## config.mk

```make
export PLATFORM = ihp-sg13g2
export DESIGN_NAME = plca_segment_collision_monitor_flat
export DESIGN_NICKNAME = d
export VERILOG_FILES = /design/src/rtl/plca_segment_collision_monitor_if.sv /design/src/rtl/plca_segment_collision_monitor.sv /design/src/flat_wrapper.sv
export SDC_FILE = /design/constraint.sdc
export NUM_CORES = 1
export LEC_CHECK = 0
export ABC_CLOCK_PERIOD_IN_PS = 2200
export BUFFER_PORTS_ARGS = -buffer_cell sg13g2_buf_2
export CAP_MARGIN = 20
export CORE_MARGIN = 20
export CORE_UTILIZATION = 48
export CTS_CLUSTER_SIZE = 7
export DETAILED_ROUTE_END_ITERATION = 7
export PLACE_DENSITY = 0.81
export SKIP_CTS_REPAIR_TIMING = 1
export SYNTH_ARGS = -nofsm -noshare
export SYNTH_HDL_FRONTEND = slang
export SYNTH_SLANG_ARGS = --single-unit
```

## constraint.sdc

```tcl
create_clock -name clk -period 2.2 [get_ports clk]
set_input_delay 0.55 -clock clk [delete_from_list [all_inputs] [get_ports clk]]
set_output_delay 0.55 -clock clk [all_outputs]
set_load 0.02 [all_outputs]
```

## src/rtl/plca_segment_collision_monitor_if.sv

```systemverilog
// Bundles the segment activity inputs and the collision monitor results.
// master drives tx_activity/stats_clear; slave is the monitor.
interface plca_segment_collision_monitor_if #(
    parameter int NODES = 16,
    parameter int CNT_W = 16
);
    logic [NODES-1:0] tx_activity;
    logic             stats_clear;
    logic             collision;
    logic [4:0]       active_count;
    logic [1:0]       seg_state;
    logic [CNT_W-1:0] col_event_count;
    logic [CNT_W-1:0] col_cycles_max;
    logic [NODES-1:0] col_nodes;

    modport master (
        output tx_activity, stats_clear,
        input  collision, active_count, seg_state,
               col_event_count, col_cycles_max, col_nodes
    );

    modport slave (
        input  tx_activity, stats_clear,
        output collision, active_count, seg_state,
               col_event_count, col_cycles_max, col_nodes
    );
endinterface

```

## src/rtl/plca_segment_collision_monitor.sv

```systemverilog
// Registered collision detector for the shared 10BASE-T1S segment, with hold extension.
// Define PLCA_COL_STATS_EN to build the event statistics; otherwise they read 0.
module plca_segment_collision_monitor #(
    parameter int NODES    = 16,
    parameter int COL_HOLD = 4,
    parameter int CNT_W    = 16
) (
    input logic clk,
    input logic reset_n,
    plca_segment_collision_monitor_if.slave bus
);

    typedef enum logic [1:0] {
        S_IDLE   = 2'd0,
        S_SINGLE = 2'd1,
        S_COL    = 2'd2,
        S_HOLD   = 2'd3
    } seg_state_e;

    localparam logic [7:0] HOLD_INIT = 8'(COL_HOLD);

    seg_state_e state, state_nxt;
    logic [4:0] n;
    logic [4:0] active_q;
    logic [7:0] hold_cnt;
    logic       multi;
    logic       evt_start;
    logic       reenter;
    logic       hold_load;

    // Full-width population count so 16 active nodes never wraps to 0.
    always_comb begin
        n = '0;
        for (int i = 0; i < NODES; i++) n = n + 5'(bus.tx_activity[i]);
    end

    assign multi = (n > 5'd1);

    always_comb begin
        state_nxt = state;
        evt_start = 1'b0;
        reenter   = 1'b0;
        hold_load = 1'b0;
        case (state)
            S_IDLE, S_SINGLE: begin
                if (multi) begin
                    state_nxt = S_COL;
                    evt_start = 1'b1;
                end else begin
                    state_nxt = (n == 5'd0) ? S_IDLE : S_SINGLE;
                end
            end
            S_COL: begin
                if (multi)                state_nxt = S_COL;
                else if (COL_HOLD == 0)   state_nxt = (n == 5'd0) ? S_IDLE : S_SINGLE;
                else begin
                    state_nxt = S_HOLD;
                    hold_load = 1'b1;
                end
            end
            S_HOLD: begin
                if (multi) begin
                    state_nxt = S_COL;
                    reenter   = 1'b1;
                end else if (hold_cnt == 8'd1) begin
                    state_nxt = (n == 5'd0) ? S_IDLE : S_SINGLE;
                end
            end
            default: state_nxt = S_IDLE;
        endcase
    end

    always_ff @(posedge clk or negedge reset_n) begin
        if (!reset_n) begin
            state    <= S_IDLE;
            active_q <= '0;
            hold_cnt <= '0;
        end else begin
            state    <= state_nxt;
            active_q <= n;
            if (hold_load)                               hold_cnt <= HOLD_INIT;
            else if (state == S_HOLD && hold_cnt != 8'd0) hold_cnt <= hold_cnt - 8'd1;
        end
    end

    assign bus.collision    = (state == S_COL) || (state == S_HOLD);
    assign bus.active_count = active_q;
    assign bus.seg_state    = state;

`ifdef PLCA_COL_STATS_EN
    logic [CNT_W-1:0] run_cnt, run_nxt;
    logic [CNT_W-1:0] evt_cnt;
    logic [CNT_W-1:0] max_q;
    logic [NODES-1:0] nodes_q;
    logic             in_overlap;

    assign in_overlap = (state == S_COL) && multi;

    always_comb begin
        run_nxt = run_cnt;
        if (evt_start || reenter)  run_nxt = CNT_W'(1);
        else if (in_overlap)       run_nxt = (run_cnt == '1) ? run_cnt : run_cnt + 1'b1;
    end

    // An event start beats a coincident clear; clear beats ongoing accumulation.
    always_ff @(posedge clk or negedge reset_n) begin
        if (!reset_n) begin
            run_cnt <= '0;
            evt_cnt <= '0;
            max_q   <= '0;
            nodes_q <= '0;
        end else begin
            run_cnt <= run_nxt;
            if (evt_start) begin
                evt_cnt <= bus.stats_clear ? CNT_W'(1)
                         : ((evt_cnt == '1) ? evt_cnt : evt_cnt + 1'b1);
                nodes_q <= bus.tx_activity;
                max_q   <= (bus.stats_clear || run_nxt > max_q) ? run_nxt : max_q;
            end else if (bus.stats_clear) begin
                evt_cnt <= '0;
                max_q   <= '0;
                nodes_q <= '0;
            end else if (in_overlap || reenter) begin
                nodes_q <= nodes_q | bus.tx_activity;
                max_q   <= (run_nxt > max_q) ? run_nxt : max_q;
            end
        end
    end

    assign bus.col_event_count = evt_cnt;
    assign bus.col_cycles_max  = max_q;
    assign bus.col_nodes       = nodes_q;
`else
    logic unused_stats_clear;
    assign unused_stats_clear  = bus.stats_clear;
    assign bus.col_event_count = '0;
    assign bus.col_cycles_max  = '0;
    assign bus.col_nodes       = '0;
`endif

endmodule

```

## src/flat_wrapper.sv

```systemverilog
// flat-port wrapper written by rule: the top's interface ports become plain ports
module plca_segment_collision_monitor_flat 
#(
    parameter int NODES    = 16,
    parameter int COL_HOLD = 4,
    parameter int CNT_W    = 16
)
  (clk, reset_n, bus_tx_activity, bus_stats_clear, bus_collision, bus_active_count, bus_seg_state, bus_col_event_count, bus_col_cycles_max, bus_col_nodes);
  plca_segment_collision_monitor_if #(.NODES(NODES), .CNT_W(CNT_W)) bus_i ();
  input logic clk;
  input logic reset_n;
  input wire logic [$bits(bus_i.tx_activity)-1:0] bus_tx_activity;
  input wire logic [$bits(bus_i.stats_clear)-1:0] bus_stats_clear;
  output wire logic [$bits(bus_i.collision)-1:0] bus_collision;
  output wire logic [$bits(bus_i.active_count)-1:0] bus_active_count;
  output wire logic [$bits(bus_i.seg_state)-1:0] bus_seg_state;
  output wire logic [$bits(bus_i.col_event_count)-1:0] bus_col_event_count;
  output wire logic [$bits(bus_i.col_cycles_max)-1:0] bus_col_cycles_max;
  output wire logic [$bits(bus_i.col_nodes)-1:0] bus_col_nodes;
  assign bus_i.tx_activity = bus_tx_activity;
  assign bus_i.stats_clear = bus_stats_clear;
  assign bus_collision = bus_i.collision;
  assign bus_active_count = bus_i.active_count;
  assign bus_seg_state = bus_i.seg_state;
  assign bus_col_event_count = bus_i.col_event_count;
  assign bus_col_cycles_max = bus_i.col_cycles_max;
  assign bus_col_nodes = bus_i.col_nodes;
  plca_segment_collision_monitor #(.NODES(NODES), .COL_HOLD(COL_HOLD), .CNT_W(CNT_W)) u_core (.clk(clk), .reset_n(reset_n), .bus(bus_i));
endmodule
```

==> results.json, run 1 <==
{
  "die_w_um": 110.7,
  "p_sw_mw": 0.3215,
  "fin_nets": 245,
  "gp_congestion": 0.5577,
  "fin_tns_setup_ns": 0,
  "p_comb_frac": 0.362,
  "whs_endpoint": "u_core.hold_cnt[7]",
  "grt_pass1_vias": 1104,
  "finalCritPeriodShare": 0.8904,
  "vdd_drop_max_mv": 3.507,
  "num_io_pins": 75,
  "timing.final.crit_period_ns": 1.959,
  "dp_hpwl_mm": 3.846,
  "die_height_um": 110.7,
  "grt_usage": 0.05046,
  "cts_sinks": 15,
  "max_cap_violations": 0,
  "drt_wl_total_mm": 4.379,
  "worstPathArrival_ns": 2.02,
  "grt_max_degree": 9,
  "min_path_type": "reg -> reg",
  "required_ns": 2.26,
  "clk_pin_slew_ns": 0.03,
  "synth.distinct_cells": 27,
  "ff2ff_setup_slack_ns": 1.03,
  "viasPerCell": 4.578,
  "yosys.area.top_type": "dfrbpq_1",
  "rows": 18,
  "grt_pass1_wl_mm": 6.876,
  "worst_slew_pin_slew_ns": 0.2605,
  "antenna_cells": 0,
  "ys_warn_count": 1,
  "grt_overflow": 0,
  "reg2reg_depth": 6,
  "fin_total_pwr_mw": 1.097,
  "drt_first_pass_iters": 4,
  "cp-start-kind": "input port",
  "wl_per_cell_um": 19.46,
  "ctsHtreeMaxLevel": 2,
  "syn_avg_cell_area_um2": 12.85,
  "status": "finished clean",
  "synthCells": 187,
  "synth.most_common_cell": "buf_1",
  "finalMaxSlewViolations": 0,
  "slew_headroom": 0.8961,
  "finalHoldViolCount": 0,
  "drive_gt1_frac": 0.1378,
  "synthTopCellsByCount": "49 x buf_1, 20 x xnor2_1, 15 x dfrbpq_1",
  "powerDensity_nw_per_um2": 400.3,
  "area_growth_pct": 14.12,
  "cts-root-buf": "buf_4",
  "endpoint_kind": "flop",
  "rsz0062_at_grt": "no",
  "crit_chain": "buf_2 > xor2_1 > xnor2_1 > xnor2_1 > xnor2_1 > o21ai_1 > nand4_1 > nor3_2 > and2_1 > nand2b_1",
  "synthFlopType": "dfrbpq_1",
  "clock_skew_ns": 0.002311,
  "clockPowerShare": 0.132,
  "p_int_mw": 0.7757,
  "antenna_found_initial": 0,
  "setup_viol": 0,
  "rr_endpoint": "u_core.hold_cnt[5]",
  "num_vias": 1030,
  "netlist_top_cells_area": "dfrbpq_1 31%, buf_1 15%, xnor2_1 12%",
  "hold_depth": 2,
  "ys_seq_area_frac": 0.3059,
  "insertion_delay_ns": 0.18,
  "worstHoldStart": "u_core.hold_cnt[7]",
  "slowest_delay_ns": 0.20,
  "fmax_mhz": 510.5,
  "slowest_stage": "xnor2_1",
  "multi_input_area_um2": 1270,
  "pwr-share-seq": 0.506,
  "synth-seq-cells": 15,
  "coreArea_um2": 4801,
  "regArea_um2": 734.8,
  "crit_type": "in -> reg",
  "start_util": 0.5004,
  "drc": 0,
  "cts_tree": "done",
  "crit_top_cell": "xnor2_1",
  "port_buffers": 25,
  "p_sw_frac": 0.2930,
  "numCtsBuffers": 5,
  "syn_area_um2": 2402,
  "num-fill-cells": 283,
  "cp_max_fo": 6,
  "detail-route-antenna-nets": 0,
  "drv_fanout": 0,
  "cts.path.max_buffers": 2,
  "leakage_nw": 139.8,
  "drt_iter0_drc": 75,
  "die_area_um2": 12260,
  "tap_cells": 0,
  "worstReg2RegStart": "u_core.bus.seg_state[0]",
  "yosysTopAreaCellShare": 0.3059
}
[cell type report]
cell class	count	share of cell area
clock buffers	5	0.02647
clock inverters	1	0.001985
inverters	2	0.003971
multi-input cells	119	0.4633
flip-flops and latches	15	0.2680
tie cells	48	0.1271
repair buffers	35	0.1092
[cells in the final DEF, fill, tap and decap left out, drive strengths merged]
cell type and count:
nor2b 5, or2 4, xor2 7, and4 1
and2 3, nand2b 4, nand2 14, a22oi 1
a221oi 4, tielo 48, nand3b 1, mux2 1
o21ai 11, nand3 7, inv 3, buf 40
a21o 8, nor2 10, xnor2 20, nor4 2
nand4 1, a21oi 6, nor3 8, or3 1
dfrbpq 15
[state kept, by name (all words and copies together), names as in the netlist]
register                 cells
u_core.bus.seg_state         2
u_core.hold_cnt              8
u_core.bus.active_count      5
[through the flow]
step | instance area [µm²] | instances | hold WS (ns) | utilization | setup WS, ns
final | 2742 | 225 | 0.2936 | 0.5711 | 0.2412
after global routing | 2742 | 225 | 0.3199 | 0.5711 | 0.07622
after CTS | 2742 | 225 | 0.2940 | 0.5711 | 0.2036
after detailed placement | 2664 | 219 | 0.2835 | 0.5548 | 0.02532
after global placement | 2664 | 219 | 0.2811 | 0.5548 | 0.02840
after floorplan | 2743 | 234 | 0.2680 | - | 0.1666
[power by group through the flow]
stage	Clock [mW]	Sequential (mW)	Combinational, mW
6_report	0.145	0.555	0.397
5_1_grt	0.162	0.564	0.449
2_1_floorplan	0	0.571	0.292
3_3_place_gp	0	0.558	0.391
4_1_cts	0.148	0.557	0.400
3_5_place_dp	0	0.560	0.399
[critical path, delay by kind of cell]
kind	cells	cell delay, ns
buffers and inverters	1	0.06
AOI/OAI and AO/OA	1	0.16
xor gates and xnor gates	4	0.61
and+or+nand+nor	4	0.63
[kinds of logic after synthesis]
logic type                share of synthesized area
AOI/OAI and AO/OA                            0.1352
xor gates and xnor gates                     0.1631
buffers and inverters                        0.1624
DFF                                          0.3059
muxes                                      0.007553
other                                      0.003021
and+or+nand+nor                              0.2228
[how the worst max path moves through the flow]
stage / end / cells past startpoint / slack [ns] / from
6_report: u_core.hold_cnt[2] / 10 / 0.24 / bus_tx_activity[2]
5_1_grt: u_core.hold_cnt[2] / 10 / 0.08 / bus_tx_activity[2]
4_1_cts: u_core.hold_cnt[2] / 10 / 0.20 / bus_tx_activity[2]
3_5_place_dp: u_core.hold_cnt[2] / 10 / 0.03 / bus_tx_activity[2]
3_3_place_gp: u_core.hold_cnt[2] / 10 / 0.03 / bus_tx_activity[2]
2_1_floorplan: u_core.hold_cnt[2] / 10 / 0.17 / bus_tx_activity[4]
[per-layer routing]
| layer | GRT usage | wire length, µm | vias to the layer above |
|---|---|---|---|
| Metal2 | 0.1395 | 2711 | 399 |
| Metal5 | 0 | 0 | - |
| Metal1 | - | - | 619 |
| Metal4 | 0 | 36 | 0 |
| Metal3 | 0.07155 | 1631 | 12 |
No activity file was read; power rests on OpenSTA's default activity.
==> run 2: changes to the inputs <==
--- a/config.mk
+++ b/config.mk
@@ -9,10 +9,11 @@
 export BUFFER_PORTS_ARGS = -buffer_cell sg13g2_buf_2
 export CAP_MARGIN = 20
 export CORE_MARGIN = 20
-export CORE_UTILIZATION = 48
+export CORE_UTILIZATION = 49
+export CTS_BUF_LIST = sg13g2_buf_4 sg13g2_buf_8
 export CTS_CLUSTER_SIZE = 7
 export DETAILED_ROUTE_END_ITERATION = 7
-export PLACE_DENSITY = 0.81
+export PLACE_DENSITY = 0.83
 export SKIP_CTS_REPAIR_TIMING = 1
 export SYNTH_ARGS = -nofsm -noshare
 export SYNTH_HDL_FRONTEND = slang
==> run 2 against run 1 <==
Against the previous run: register-to-register slack barely moved; sequential share of layout area unchanged; core utilization is 4.2 points higher; non-clock buffer count unchanged; flip-flop and latch count unchanged; sequential power barely moved; combinational power rose by 1%; wire length up 7.1%; largest power group unchanged; highest routed layer unchanged.
==> results.json, run 2 (synthesis results as in run 1) <==
{
  "regMostFlops": "u_core.hold_cnt",
  "coreArea_um2": 4473,
  "setup_viol": 0,
  "antenna_cells": 0,
  "drc": 0,
  "dp_cells": 219,
  "clock_skew_ns": 0.002727,
  "layout_common_cells": "48 x tielo, 25 x buf_2, 20 x xnor2_1",
  "final_common_cell": "tielo",
  "die_height_um": 110.0,
  "detail-route-antenna-nets": 0,
  "viasPerCell": 4.720,
  "area_growth_pct": 14.12,
  "slew_headroom": 0.8828,
  "tap_cells": 0,
  "dp_slack_ns": 0.004218,
  "drt_first_pass_iters": 4,
  "cp-start-kind": "input port",
  "cts_sinks": 15,
  "slowest_delay_ns": 0.21,
  "insertion_delay_ns": 0.18,
  "cts.path.max_buffers": 2,
  "final_util": 0.6130,
  "crit_buf_inv": 1,
  "wl_per_cell_um": 20.84,
  "min_path_type": "reg -> reg",
  "crit_top_cell": "xnor2_1",
  "antenna_found_initial": 0,
  "fin_ws_ns": 0.2012,
  "finalCritPeriodShare": 0.9085,
  "grt_pass1_wl_mm": 7.221,
  "endpoint_kind": "flop",
  "num_io_pins": 75,
  "slowest_stage": "xnor2_1",
  "grt_pass1_vias": 1119,
  "fin_tns_setup_ns": 0,
  "grt_usage": 0.05425,
  "worst_slew_pin_slew_ns": 0.2939,
  "fin_total_pwr_mw": 1.103,
  "num_vias": 1062,
  "gp_congestion": 0.5418,
  "die_w_um": 110.0,
  "start_util": 0.5371,
  "drt_wl_total_mm": 4.689,
  "drt_iter0_drc": 65,
  "vdd_drop_max_mv": 1.542,
  "grt_max_degree": 8,
  "finalMaxSlewViolations": 0,
  "fmax_mhz": 500.3,
  "num-fill-cells": 279,
  "regArea_um2": 734.8,
  "dp_hpwl_mm": 4.107,
  "fin_cells": 225,
  "max_cap_violations": 0,
  "port_buffers": 25,
  "crit_chain": "buf_2 > xor2_1 > xnor2_1 > xnor2_1 > xnor2_1 > o21ai_1 > nand4_1 > nor3_2 > and2_1 > nand2b_1",
  "leakage_nw": 114.1,
  "cts-root-buf": "buf_4",
  "drive_gt1_frac": 0.1378,
  "required_ns": 2.26,
  "cts_tree": "done",
  "cp_max_fo": 6,
  "largest_reg_flops": 8,
  "grt_overflow": 0,
  "worstPathArrival_ns": 2.06,
  "drv_fanout": 0,
  "crit_family": "simple AND/OR/NAND/NOR gates",
  "rsz0062_at_grt": "no",
  "numCtsBuffers": 5,
  "ctsHtreeMaxLevel": 2,
  "fin_nets": 245,
  "rows": 17,
  "timing.final.crit_period_ns": 1.999,
  "finalHoldViolCount": 0,
  "powerDensity_nw_per_um2": 402.4,
  "crit_type": "in -> reg",
  "die_area_um2": 12100,
  "multi_input_area_um2": 1270,
  "clk_pin_slew_ns": 0.03,
  "status": "finished clean"
}
==> run 2: cell counts in the layout (fill, tap and decap cells not counted) <==
No cell type changed its count.
==> run 2: worst reg2reg max path: cells and delay by family (launching register included) <==
family,cells,stage delay (ns)
DFF,1,0.23
and+or+nand+nor,5,0.71
xor gates and xnor gates,1,0.13
==> run 2: per-layer routing <==
layer	wire (µm)	track usage
Metal2	2870	0.1544
Metal3	1764	0.07297
Metal4	54	0.0003928
Metal5	0	0
==> run 2: cell type report <==
cell class,count,area share
Multi-Input combinational cell,119,0.4633
Timing Repair Buffer,35,0.1092
Clock inverter,1,0.001985
Sequential cell,15,0.2680
Tie cell,48,0.1271
Clock buffer,5,0.02647
Inverter,2,0.003971
==> run 2: path summary, 6_finish.rpt <==
check | from | end | slack, ns | cells past startpoint
worst max-delay path | bus_tx_activity[2] | u_core.hold_cnt[2] | 0.20 | 10
worst min-delay path | u_core.hold_cnt[7] | u_core.hold_cnt[7] | 0.30 | 2
worst max register to register | u_core.bus.seg_state[0] | u_core.hold_cnt[5] | 1.03 | 6
worst min register to register | u_core.hold_cnt[7] | u_core.hold_cnt[7] | 0.30 | 2
max in group asynchronous | reset_n | u_core.bus.seg_state[0] | 1.41 | 2
min in group asynchronous | reset_n | u_core.bus.active_count[2] | 0.55 | 1
==> run 2: report_power, final <==
part	internal, mW	switching [mW]	total, mW
Clock	0.0843	0.0592	0.144
Sequential	0.513	0.0447	0.558
Combinational	0.180	0.222	0.402
Total	0.777	0.326	1.10
==> run 2: through the flow <==
stage / cell area (µm²) / hold slack, ns
after CTS: 2742 / 0.3043
after global placement: 2664 / 0.2792
after global routing: 2742 / 0.3170
after detailed placement: 2664 / 0.2943
final: 2742 / 0.3049
after floorplan: 2743 / 0.2680
